--- src/rtl/pipe_control.sv ---
// pipe_control: pipelined LEGv8 control. Decodes in ID, carries the bundle through ID/EX, EX/MEM
// and MEM/WB, stalls on hazards and flushes on a taken branch. Forwarding: PIPE_CONTROL_FWD_EN.
module pipe_control #(
  parameter int unsigned REGW = 5,
  parameter int unsigned ZREG = 31
) (
  input  logic            clk,
  input  logic            reset,
  input  logic            id_valid,
  input  logic [10:0]     instruct,
  input  logic [REGW-1:0] id_rn,
  input  logic [REGW-1:0] id_rm,
  input  logic [REGW-1:0] id_rd,
  input  logic            br_taken,
  output logic            stall,
  output logic [2:0]      ex_ALUSrc,
  output logic [1:0]      ex_ALUOp,
  output logic            ex_SetFlags,
  output logic            ex_Branch,
  output logic            ex_UncondB,
  output logic            ex_B,
  output logic [1:0]      ex_fwd_a,
  output logic [1:0]      ex_fwd_b,
  output logic            mem_MemRead,
  output logic            mem_MemWrite,
  output logic            wb_RegWrite,
  output logic            wb_MemtoReg,
  output logic [REGW-1:0] wb_rd,
  output logic            id_illegal
);

  localparam logic [REGW-1:0] ZRegIdx = REGW'(ZREG);

  typedef enum logic [3:0] {
    OpNone, OpB, OpBLt, OpCbz, OpStur, OpLdur, OpAddi, OpShift, OpFlags, OpMul
  } op_e;

  typedef struct packed {
    logic [2:0]      alu_src;
    logic [1:0]      alu_op;
    logic            set_flags;
    logic            branch;
    logic            uncond_b;
    logic            b_lt;
    logic            mem_read;
    logic            mem_write;
    logic            reg_write;
    logic            mem_to_reg;
    logic [REGW-1:0] rd;
  } idex_t;

  typedef struct packed {
    logic            mem_read;
    logic            mem_write;
    logic            reg_write;
    logic            mem_to_reg;
    logic [REGW-1:0] rd;
  } exmem_t;

  typedef struct packed {
    logic            reg_write;
    logic            mem_to_reg;
    logic [REGW-1:0] rd;
  } memwb_t;

  op_e             op_cls;
  idex_t           dec;
  logic            use_rn, use_rm, use_rt;
  logic            src1_v, src2_v;
  logic [REGW-1:0] src1, src2;
  logic            hit_ex, load_use, hazard;

  idex_t  idex_d, idex_q;
  exmem_t exmem_d, exmem_q;
  memwb_t memwb_d, memwb_q;

  // Opcode classification; anything outside these ranges is illegal.
  always_comb begin
    op_cls = OpNone;
    if (instruct >= 11'd160 && instruct <= 11'd191) begin
      op_cls = OpB;
    end else if (instruct >= 11'd672 && instruct <= 11'd679) begin
      op_cls = OpBLt;
    end else if (instruct >= 11'd1440 && instruct <= 11'd1447) begin
      op_cls = OpCbz;
    end else if (instruct == 11'd1984) begin
      op_cls = OpStur;
    end else if (instruct == 11'd1986) begin
      op_cls = OpLdur;
    end else if (instruct == 11'd1160 || instruct == 11'd1161) begin
      op_cls = OpAddi;
    end else if (instruct == 11'd1690 || instruct == 11'd1691) begin
      op_cls = OpShift;
    end else if (instruct == 11'd1368 || instruct == 11'd1880) begin
      op_cls = OpFlags;
    end else if (instruct == 11'd1240) begin
      op_cls = OpMul;
    end
  end

  always_comb begin
    dec    = '0;
    use_rn = 1'b0;
    use_rm = 1'b0;
    use_rt = 1'b0;
    unique case (op_cls)
      OpB: begin
        dec.branch   = 1'b1;
        dec.uncond_b = 1'b1;
        dec.alu_src  = 3'b001;
      end
      OpBLt: begin
        dec.branch = 1'b1;
        dec.b_lt   = 1'b1;
      end
      OpCbz: begin
        dec.branch = 1'b1;
        use_rt     = 1'b1;
      end
      OpStur: begin
        dec.mem_write = 1'b1;
        dec.alu_src   = 3'b100;
        dec.alu_op    = 2'b10;
        use_rn        = 1'b1;
        use_rt        = 1'b1;
      end
      OpLdur: begin
        dec.mem_read   = 1'b1;
        dec.mem_to_reg = 1'b1;
        dec.reg_write  = 1'b1;
        dec.alu_src    = 3'b100;
        dec.alu_op     = 2'b10;
        use_rn         = 1'b1;
      end
      OpAddi: begin
        dec.reg_write = 1'b1;
        dec.alu_src   = 3'b010;
        dec.alu_op    = 2'b10;
        use_rn        = 1'b1;
      end
      OpShift: begin
        dec.reg_write = 1'b1;
        dec.alu_op    = 2'b10;
        use_rn        = 1'b1;
      end
      OpFlags: begin
        dec.reg_write = 1'b1;
        dec.set_flags = 1'b1;
        dec.alu_op    = 2'b10;
        use_rn        = 1'b1;
        use_rm        = 1'b1;
      end
      OpMul: begin
        dec.reg_write = 1'b1;
        dec.alu_op    = 2'b11;
        use_rn        = 1'b1;
        use_rm        = 1'b1;
      end
      default: ;
    endcase
    if (!id_valid) begin
      dec    = '0;
      use_rn = 1'b0;
      use_rm = 1'b0;
      use_rt = 1'b0;
    end
    // XZR is never a real destination; rd is kept only for instructions that write.
    if (id_rd == ZRegIdx) dec.reg_write = 1'b0;
    dec.rd = dec.reg_write ? id_rd : '0;
  end

  assign id_illegal = id_valid && (op_cls == OpNone);

  assign src1   = id_rn;
  assign src2   = use_rm ? id_rm : id_rd;
  assign src1_v = use_rn && (src1 != ZRegIdx);
  assign src2_v = (use_rm || use_rt) && (src2 != ZRegIdx);

  assign hit_ex   = idex_q.reg_write &&
                    ((src1_v && (src1 == idex_q.rd)) || (src2_v && (src2 == idex_q.rd)));
  assign load_use = idex_q.mem_read && hit_ex;

`ifdef PIPE_CONTROL_FWD_EN
  assign hazard = load_use;
`else
  logic hit_mem;
  assign hit_mem = exmem_q.reg_write &&
                   ((src1_v && (src1 == exmem_q.rd)) || (src2_v && (src2 == exmem_q.rd)));
  assign hazard  = load_use || hit_ex || hit_mem;
`endif

  // A taken branch discards everything younger, so it also cancels any pending stall.
  assign stall = hazard && !br_taken;

  always_comb begin
    idex_d = (br_taken || stall) ? '0 : dec;

    exmem_d = '0;
    if (!br_taken) begin
      exmem_d.mem_read   = idex_q.mem_read;
      exmem_d.mem_write  = idex_q.mem_write;
      exmem_d.reg_write  = idex_q.reg_write;
      exmem_d.mem_to_reg = idex_q.mem_to_reg;
      exmem_d.rd         = idex_q.rd;
    end

    memwb_d.reg_write  = exmem_q.reg_write;
    memwb_d.mem_to_reg = exmem_q.mem_to_reg;
    memwb_d.rd         = exmem_q.rd;
  end

  always_ff @(posedge clk or posedge reset) begin
    if (reset) begin
      idex_q  <= '0;
      exmem_q <= '0;
      memwb_q <= '0;
    end else begin
      idex_q  <= idex_d;
      exmem_q <= exmem_d;
      memwb_q <= memwb_d;
    end
  end

`ifdef PIPE_CONTROL_FWD_EN
  logic            src1_v_q, src2_v_q;
  logic [REGW-1:0] src1_q, src2_q;

  always_ff @(posedge clk or posedge reset) begin
    if (reset) begin
      src1_v_q <= 1'b0;
      src2_v_q <= 1'b0;
      src1_q   <= '0;
      src2_q   <= '0;
    end else if (br_taken || stall) begin
      src1_v_q <= 1'b0;
      src2_v_q <= 1'b0;
      src1_q   <= '0;
      src2_q   <= '0;
    end else begin
      src1_v_q <= src1_v;
      src2_v_q <= src2_v;
      src1_q   <= src1;
      src2_q   <= src2;
    end
  end

  // EX/MEM holds the younger result, so it wins when both stages match.
  always_comb begin
    ex_fwd_a = 2'b00;
    ex_fwd_b = 2'b00;
    if (src1_v_q && exmem_q.reg_write && (exmem_q.rd == src1_q)) begin
      ex_fwd_a = 2'b10;
    end else if (src1_v_q && memwb_q.reg_write && (memwb_q.rd == src1_q)) begin
      ex_fwd_a = 2'b01;
    end
    if (src2_v_q && exmem_q.reg_write && (exmem_q.rd == src2_q)) begin
      ex_fwd_b = 2'b10;
    end else if (src2_v_q && memwb_q.reg_write && (memwb_q.rd == src2_q)) begin
      ex_fwd_b = 2'b01;
    end
  end
`else
  assign ex_fwd_a = 2'b00;
  assign ex_fwd_b = 2'b00;
`endif

  assign ex_ALUSrc    = idex_q.alu_src;
  assign ex_ALUOp     = idex_q.alu_op;
  assign ex_SetFlags  = idex_q.set_flags;
  assign ex_Branch    = idex_q.branch;
  assign ex_UncondB   = idex_q.uncond_b;
  assign ex_B         = idex_q.b_lt;
  assign mem_MemRead  = exmem_q.mem_read;
  assign mem_MemWrite = exmem_q.mem_write;
  assign wb_RegWrite  = memwb_q.reg_write;
  assign wb_MemtoReg  = memwb_q.mem_to_reg;
  assign wb_rd        = memwb_q.rd;

endmodule

--- config.mk ---
export PLATFORM = asap7
export DESIGN_NAME = pipe_control
export DESIGN_NICKNAME = d
export VERILOG_FILES = /design/src/rtl/pipe_control.sv
export SDC_FILE = /design/constraint.sdc
export NUM_CORES = 1
export LEC_CHECK = 0
export BUFFER_PORTS_ARGS = -buffer_cell BUFx2_ASAP7_75t_R
export CAP_MARGIN = 40
export CORE_MARGIN = 1
export CORE_UTILIZATION = 28
export CORNER = TC
export CTS_CLUSTER_DIAMETER = 50
export CTS_CLUSTER_SIZE = 40
export DETAILED_ROUTE_END_ITERATION = 10
export PLACE_DENSITY = 0.47
export SETUP_SLACK_MARGIN = 2.0
export SLEW_MARGIN = 20
export SYNTH_ARGS = -nofsm -noshare
export SYNTH_HDL_FRONTEND = slang
export SYNTH_SLANG_ARGS = --single-unit
export TNS_END_PERCENT = 100
--- constraint.sdc ---
# times in ps, capacitances in fF
create_clock -name clk -period 1250 [get_ports clk]
set_clock_uncertainty 10 [all_clocks]
set_input_delay 187.5 -clock clk [delete_from_list [all_inputs] [get_ports clk]]
set_output_delay 187.5 -clock clk [all_outputs]
set_load 5 [all_outputs]
==> results.md, run 1 <==
* Final ANT Viol Nets at 0
* Max-Cap Viols at 0
* Synth Warn # at 1
* CP delay by family, top: compound AO/OA/AOI/OAI gates
* GP Congestion at 0.556
* I/O Buffers at 49
* Number of H-tree levels at 2
* Hold WS at 37.5 ps
* Footprint of the multi-input gates at 15.7 um2
* TritonCTS clock tree: built
* DR pass1 iterations at 3
* Sequential area share after synthesis at 0.379
* Leakage dissipation at 25.6 nW
* Resized cells post-CTS at 0
* Unique masters post-synth at 34
* Diodes inserted at 0
* IO Count at 54
* CP cell instances: BUFx2, NOR2x1, AND5x2, OAI21x1, AO21x1, XOR2x2, AND3x1, AO32x1, AOI22x1, INVx1, BUFx2
* WP data arrival at 547 ps
* Final period utilization at 0.596
* Share of cells above drive strength 1 at 0.341
* Final WL at 660 um
* Gr ovfl total at 0
* Largest net degree at the start of global routing at 32
* Hpwl dp at 539 um
* Die Area at 157 um2
* Tot Pwr at 0.0449 mW
* Status: complete, no violations
* Setup WS post-layout at 505 ps
* CP max stage delay at 52 ps
* Max layer used: M5
* Clock sink count at 31
* R2R Path Start: idex_q[2]$_DFF_PP0_
* Max frequency at 1340 MHz
* Worst vdd ir at 0.000457 V
* Synth Register Bits at 31
* Hold_buf cts at 0
* Initial core utilization at 0.288
* Startpoint Class: primary input
* Buf/Inv on CP at 3
* CP startpoint: instruct[5]
* Core area at 107 um2
* Final setup viols at 0
* Worst Hold Class: register to register
* Area growth syn-to-layout at 21.3%
* M4 routed WL at 51 um
* Period minus WS final at 745 ps
* Via count at 2317
* Vias per inst at 5.94
* Vias in the first global route at 2238
* Slew headroom at 0.694
* Largest buffer count on any clock path at 2
* Slew Limit Fails at 0
* Register area at 11.8 um2
* Die height at 12.5 um
* DRT M2 WL at 284 um
* Post-Syn Area per Cell at 0.129 um2
* DIE WIDTH at 12.5 um
* Per-cell routed wire length at 1.69 um
* Filler Cell Count at 570
* M3 wire len at 297 um
* Nets at 343
* Pwr per Cell Area at 1200 mW/mm2
* CP Capture Type: output port
* Hold Path Origin: mem_MemRead$_DFF_PP0_
* RSZ-0062 raised after global routing: false
* Mapped Area at 31.0 um2
* WS Path Type: primary input to output port
* Area contributors post-synth: DFFASRHQNx1, XOR2x2, INVx1, AND3x1, AND4x1
* Top-count cell post-synth: INVx1
* Worst slew pin tran at 98.0 ps
* Critical Path Most Common Cell: BUFx2
* DRC violations left at 0
* Cells after Synth at 240
* Post-CTS Setup Repair Bufs at 0
* Clk root buf: BUFx2
* Skew-Pair Late Insertion Delay at 52 ps
* CTS buffer count at 5
* Commonest cells in the netlist: INVx1, DFFASRHQNx1, AND3x1
* Clock slew at reported path FFs at 32 ps
* Yosys top cell area share at 0.379
* Final Hold Viols at 0
* Total Neg Setup Slack at 0 ps
* Pre-CTS setup slack at 508 ps
* Worst Path Required at 1053 ps
* Asr flop ratio synth at 1.00
* Most used DFF post-synth: DFFASRHQNx1
* Initial DRC count at 79
* Slowest cell on the critical path: AND5x2
* FP Rows at 38
* Yosys top cell by area: DFFASRHQNx1
* Critical Path Fanout Max at 15
* First-pass GRT wire length at 1060 um
* Overall global routing resource usage at 0.0536
[state kept, by name, indices dropped and copies added, names as in the netlist, 2 cells and up]
register   flops
ex_ALUSrc      3
exmem_q        6
idex_q         8
wb_rd          5
ex_ALUOp       2
[final cells by class]
cell class              instances  area share
repair buffers                 50      0.0974
clock buffers                   6      0.0151
flip-flops and latches         31       0.313
clock inverters                 2     0.00466
multi-input cells             146       0.418
tie cells                      35      0.0408
inverters                      44      0.0516
well taps                      76      0.0590
[layer usage]
metal | track usage | vias up
M1 | - | 920
M2 | 0.131 | 1261
M3 | 0.0975 | 108
M4 | 0.0180 | 28
M5 | 0.0178 | 0
M6 | 0 | 0
M7 | 0 | -
[through the flow]
step	cell area, um2	std cells	utilization
floorplan	32.4	273	-
global placement	36.8	382	0.343
detailed placement	36.8	382	0.343
CTS	37.6	390	0.349
global route	37.6	390	0.349
finish	37.6	390	0.349
[power by group]
part | leakage, nW | internal [mW] | switching [mW]
Sequential | 4.34 | 0.0156 | 0.0000158
Clock | 0.853 | 0.00825 | 0.0111
Combinational | 20.5 | 0.00383 | 0.00609
[placed cells by master (no fill, tap or decap), types with 2 or more instances in the layout]
| cell type | instances |
|---|---|
| AND3x1 | 21 |
| AND4x1 | 17 |
| INVx1 | 43 |
| XOR2x2 | 12 |
| AND3x2 | 8 |
| NAND2x1 | 4 |
| AND5x1 | 6 |
| BUFx2 | 54 |
| OA211x2 | 7 |
| TIELOx1 | 4 |
| AND2x2 | 9 |
| AO21x1 | 8 |
| OR3x1 | 9 |
| AO32x1 | 2 |
| OAI21x1 | 3 |
| OA21x2 | 4 |
| OR4x1 | 4 |
| OR2x2 | 3 |
| DFFASRHQNx1 | 31 |
| TIEHIx1 | 31 |
| NAND3x1 | 3 |
| AND5x2 | 2 |
| NOR2x1 | 16 |
[logic make-up after synthesis]
logic type      synth area share
buf+inv                    0.110
flops                      0.379
compound gates            0.0951
other cells              0.00282
xor+xnor                  0.0673
simple gates               0.345
[final timing paths]
check,endpoint,slack [ps],depth (start not counted)
worst max-delay path,stall,505,11
worst min-delay path,wb_MemtoReg$_DFF_PP0_,38,1
worst max register to register,ex_Branch$_DFF_PP0_,912,7
worst min register to register,wb_MemtoReg$_DFF_PP0_,38,1
max in group asynchronous,wb_rd[2]$_DFF_PP0_,1045,3
min in group asynchronous,ex_SetFlags$_DFF_PP0_,154,3
No activity file was read; power rests on OpenSTA's default activity.
==> run 2, diff against run 1 <==
- PLACE_DENSITY: 0.47 -> 0.49
- clock period: 1250 -> 610 ps (I/O delays scaled with it)
==> results.md, run 2 (synthesized netlist as in run 1, its figures left out) <==
* Clock share of power at 0.435 (+0.005)
* Buf/Inv on CP at 4 (+1)
* Die Area at 157 um2 (unchanged)
* First-pass GRT wire length at 1060 um (-0.56%)
* Final std cells w/o fill at 390 (unchanged)
* Switching Share at 0.348 (-0.0349)
* Pwr per Cell Area at 2470 mW/mm2 (+110%)
* Total Neg Setup Slack at 0 ps (unchanged)
* Max-Cap Viols at 0 (unchanged)
* Max frequency at 1920 MHz
* Most frequent cells in the layout: BUFx2, INVx1, DFFASRHQNx1, TIEHIx1, AND3x1
* Final cell utilization of the core at 0.350 (+0.000814)
* Slew Limit Fails at 0 (unchanged)
* Max reg flops at 8 (unchanged)
* Largest buffer count on any clock path at 2 (unchanged)
* Period minus WS final at 520 ps
* Final ANT Viol Nets at 0 (unchanged)
* Final Hold Viols at 0 (unchanged)
* Hold_buf cts at 0 (unchanged)
* CP cell instances: BUFx2, INVx1, AND5x2, OAI21x1, AO21x1, XOR2x2, AND3x1, AO32x1, AOI22x1, INVx1, BUFx2
* Vias per inst at 5.89 (-0.82%)
* Die height at 12.5 um (unchanged)
* Initial core utilization at 0.288 (unchanged)
* WP data arrival at 418 ps (-129 ps)
* CP Capture Type: output port
* RSZ-0062 raised after global routing: false
* Status: complete, no violations
* CP startpoint: instruct[8]
* Vias in the first global route at 2206 (-1.4%)
* DRC violations left at 0 (unchanged)
* Clock sink count at 31 (unchanged)
* Stages on worst setup path at 11 (unchanged)
* Final setup viols at 0 (unchanged)
* I/O Buffers at 49 (unchanged)
* Worst Path Required at 508 ps (-544 ps)
* R2R Path Start: exmem_q[2]$_DFF_PP0_
* Diodes inserted at 0 (unchanged)
* IO Count at 54 (unchanged)
* Clock slew at reported path FFs at 28 ps (-4 ps)
* WS Path Type: primary input to output port
* Setup WS post-layout at 90.2 ps (-415 ps)
* Worst Hold Class: register to register
* TritonCTS clock tree: built
* Hold path depth at 1 (unchanged)
* Area growth syn-to-layout at 21.6%
* CTS buffer count at 5 (unchanged)
* Final WL at 660 um (unchanged)
* Commonest non-fill, non-tap cell in the layout: BUFx2
* P_int at 0.0605 mW (+120%)
* Logic gate share of total power at 0.219 (-0.002)
* Post-CTS Setup Repair Bufs at 0 (unchanged)
* Seq pwr share at 0.346 (-0.002)
* Largest register by flop count: idex_q
* Number of H-tree levels at 2 (unchanged)
* Tot Pwr at 0.0928 mW (+110%)
* GP Congestion at 0.523 (-6.0%)
* Clk root buf: BUFx2
* Share of cells above drive strength 1 at 0.341 (unchanged)
* Nets at 344 (+0.29%)
* Hold Path Origin: mem_MemRead$_DFF_PP0_
* Final period utilization at 0.852
* Pre-CTS setup slack at 91.6 ps (-416 ps)
* Slew headroom at 0.697 (+0.00331)
* Gr ovfl total at 0 (unchanged)
* Hpwl dp at 536 um (-0.56%)
* Worst vdd ir at 0.000911 V (+99%)
* Per-cell routed wire length at 1.69 um (unchanged)
* Largest net degree at the start of global routing at 32 (unchanged)
* Reg2reg path depth at 8 (+1)
* Via count at 2298 (-0.82%)
* Critical Path Fanout Max at 14 (-1)
* Resized cells post-CTS at 0 (unchanged)
* Slowest cell on the critical path: AND5x2
* Startpoint Class: primary input
* Leakage dissipation at 25.9 nW (+0.95%)
* CP max stage delay at 50 ps (-2 ps)
* Core area at 107 um2 (unchanged)
* Overall global routing resource usage at 0.0542 (+0.000560)
* FP Rows at 38 (unchanged)
* DR pass1 iterations at 3 (unchanged)
* Switch Pwr at 0.0323 mW (+88%)
* Worst slew pin tran at 97.0 ps (-1.06 ps)
* Skew-Pair Late Insertion Delay at 51 ps (about the same)
* Initial DRC count at 84 (+6.3%)
* DIE WIDTH at 12.5 um (unchanged)
* CP delay by family, top: compound AO/OA/AOI/OAI gates
* # placed instances at 383 (+0.26%)
==> run 2: final cells by class <==
| class | count | area [um2] |
|---|---|---|
| Sequential cell | 31 | 11.8 |
| Inverter | 44 | 1.94 |
| Timing Repair Buffer | 51 | 3.75 |
| Fill cell | 602 | 69.8 |
| Tie cell | 35 | 1.53 |
| Multi-Input combinational cell | 146 | 15.7 |
| Tap cell | 76 | 2.22 |
| Clock buffer | 7 | 0.744 |
==> run 2: power by group through the flow <==
stage	combinational (mW)	sequential (mW)	clock [mW]
global route	0.0215	0.0321	0.0433
global placement	0.0204	0.0332	0
detailed placement	0.0204	0.0332	0
floorplan	0.0140	0.0332	0
finish	0.0203	0.0321	0.0404
CTS	0.0204	0.0321	0.0412
==> run 2: through the flow <==
step           hold WS [ps]  instance area [um2]
2_1_floorplan          43.1                 32.4
3_3_place_gp           39.0                 36.9
3_5_place_dp           40.3                 36.9
4_1_cts                39.0                 37.6
5_1_grt                40.1                 37.6
6_report               38.3                 37.6
==> run 2: path summary, 6_finish.rpt <==
path	slack, ps	end
max in group asynchronous	499	exmem_q[0]$_DFF_PP0_
setup / recovery	90	stall
min in group asynchronous	61	ex_Branch$_DFF_PP0_
setup reg to reg	278	idex_q[7]$_DFF_PP0_
hold / removal	38	wb_MemtoReg$_DFF_PP0_
hold reg to reg	38	wb_MemtoReg$_DFF_PP0_
==> run 2: layer usage <==
metal / vias up / wire, um / global-route usage
M1: 921 / - / -
M2: 1240 / 268 / 0.127
M3: 105 / 303 / 0.0987
M4: 32 / 51 / 0.0167
M5: 0 / 36 / 0.0256
M6: 0 / 0 / 0
M7: - / 0 / 0
==> run 3, diff against run 2 <==
==> constraint.sdc (replaced) <==
# times in ps, capacitances in fF
create_clock -name clk -period 610 [get_ports clk]
set_clock_uncertainty 10 [all_clocks]
set_input_delay 122 -clock clk [delete_from_list [all_inputs] [get_ports clk]]
set_output_delay 122 -clock clk [all_outputs]
set_load 5 [all_outputs]
==> results.md, run 3 (synthesized netlist as in run 1, its figures left out) <==
* Pre-CTS setup slack at 30.0 ps (-61.6 ps)
* Largest register by flop count: idex_q
* Post-CTS Setup Repair Bufs at 0 (unchanged)
* # placed instances at 383 (unchanged)
* Diodes inserted at 0 (unchanged)
* Status: complete, no violations
* M2 GRT Util at 0.117 (-0.00923)
* RSZ-0062 raised after global routing: false
* Commonest non-fill, non-tap cell in the layout: BUFx2
* Worst Path Required at 478 ps (-30 ps)
* Slew headroom at 0.690 (-0.00698)
* Worst slew pin tran at 99.2 ps (+2.23 ps)
* Share of cells above drive strength 1 at 0.341 (unchanged)
* Vias in the first global route at 2165 (-1.9%)
* Worst Hold Class: register to register
* Final Hold Viols at 0 (unchanged)
* Max reg flops at 8 (unchanged)
* WS Path Type: primary input to output port
* Register area at 11.8 um2 (unchanged)
* Initial core utilization at 0.288 (unchanged)
* Number of H-tree levels at 2 (unchanged)
* Skew-Pair Late Insertion Delay at 51 ps (about the same)
* I/O Buffers at 49 (unchanged)
* Footprint of the multi-input gates at 15.7 um2 (unchanged)
* M4 GRT Util at 0.0172 (+0.000521)
* DRT M2 WL at 269 um (+0.37%)
* GR M3 Demand/Resource at 0.0977 (-0.000997)
* Area growth syn-to-layout at 21.6% (unchanged)
* M4 routed WL at 49 um (-3.9%)
* Final ANT Viol Nets at 0 (unchanged)
* Overall global routing resource usage at 0.0525 (-0.00161)
* Core area at 107 um2 (unchanged)
* Die Area at 157 um2 (unchanged)
* Largest net degree at the start of global routing at 32 (unchanged)
* Clock sink count at 31 (unchanged)
* Final period utilization at 0.951 (+0.0991)
* Filler Cell Count at 599 (-0.50%)
* Final std cells w/o fill at 390 (unchanged)
* Gr ovfl total at 0 (unchanged)
* Vias per inst at 5.93 (+0.61%)
* CTS buffer count at 5 (unchanged)
* Most frequent cells in the layout: BUFx2, INVx1, DFFASRHQNx1, TIEHIx1, AND3x1
* Clock slew at reported path FFs at 29 ps (about the same)
* WP data arrival at 448 ps (+30 ps)
* Max frequency at 1720 MHz (-10%)
* Pwr per Cell Area at 2470 mW/mm2 (+0.15%)
* IO Count at 54 (unchanged)
* Setup WS post-layout at 29.8 ps (-60.4 ps)
* Period minus WS final at 580 ps (+60.4 ps)
* Final setup viols at 0 (unchanged)
* TritonCTS clock tree: built
* Max-Cap Viols at 0 (unchanged)
* Critical Path Fanout Max at 14 (unchanged)
* DRC violations left at 0 (unchanged)
* Hpwl dp at 531 um (-0.91%)
* Total Neg Setup Slack at 0 ps (unchanged)
* Busiest metal layer after global routing: M2
* Worst vdd ir at 0.000786 V (-14%)
* Slew Limit Fails at 0 (unchanged)
* CP Capture Type: output port
* DR pass1 iterations at 4 (+1)
* Initial DRC count at 71 (-15%)
* GP Congestion at 0.534 (+2.1%)
* First-pass GRT wire length at 1020 um (-3.4%)
* Via count at 2312 (+0.61%)
* DIE WIDTH at 12.5 um (unchanged)
* Final WL at 653 um (-1.1%)
* Nets at 344 (unchanged)
* FP Rows at 38 (unchanged)
* Die height at 12.5 um (unchanged)
* Hold_buf cts at 0 (unchanged)
* Resized cells post-CTS at 0 (unchanged)
* Per-cell routed wire length at 1.67 um (-1.1%)
* Final cell utilization of the core at 0.350 (unchanged)
* Largest buffer count on any clock path at 2 (unchanged)
* M3 wire len at 294 um (-3.0%)
* Startpoint Class: primary input
* Leakage dissipation at 25.9 nW (unchanged)
* Clk root buf: BUFx2
-- run 3: cell counts in the layout (fill, tap and decap cells not counted) --
No cell type changed its count.
-- run 3: area by class of cell --
| type | instances | area share |
|---|---|---|
| multi-input cells | 146 | 0.418 |
| flip-flops and latches | 31 | 0.312 |
| repair buffers | 51 | 0.0995 |
| well taps | 76 | 0.0589 |
| inverters | 44 | 0.0515 |
| tie cells | 35 | 0.0407 |
| clock buffers | 7 | 0.0198 |
-- run 3: critical path: stages --
cell and delay, ps:
BUFx2 25, INVx1 23, AND5x2 50, OAI21x1 40, AO21x1 44, XOR2x2 38, AND3x1 22, AO32x1 26
AOI22x1 15, INVx1 12, BUFx2 28
-- run 3: path summary, 6_finish.rpt --
check / from / to / slack (ps) / cells after the start
worst min-delay path: mem_MemRead$_DFF_PP0_ / wb_MemtoReg$_DFF_PP0_ / 38 / 1
worst max register to register: idex_q[2]$_DFF_PP0_ / ex_ALUSrc[1]$_DFF_PP0_ / 279 / 8
max in group asynchronous: reset / exmem_q[1]$_DFF_PP0_ / 470 / 3
min in group asynchronous: reset / ex_ALUSrc[2]$_DFF_PP0_ / 90 / 3
worst min register to register: mem_MemRead$_DFF_PP0_ / wb_MemtoReg$_DFF_PP0_ / 38 / 1
worst max-delay path: instruct[8] / stall / 30 / 11
-- run 3: where the power goes --
group	switching, mW	internal (mW)	total [mW]
registers	0.0000313	0.0321	0.0321
logic	0.0125	0.00784	0.0203
clock network	0.0199	0.0206	0.0405
-- run 3: per-layer routing --
| metal | part of all wire | up-vias |
|---|---|---|
| M7 | 0 | - |
| M6 | 0 | 0 |
| M5 | 0.060 | 0 |
| M4 | 0.075 | 34 |
| M3 | 0.45 | 109 |
| M2 | 0.41 | 1248 |
| M1 | - | 921 |
-- run 3: through the flow --
stage                     area, um2  hold slack (ps)  power [mW]
final                          37.6             38.3      0.0930
after global routing           37.6             41.4      0.0965
after CTS                      37.6             39.2      0.0936
after detailed placement       36.9             40.4      0.0536
after global placement         36.9             39.2      0.0535
after floorplan                32.4             43.1      0.0472
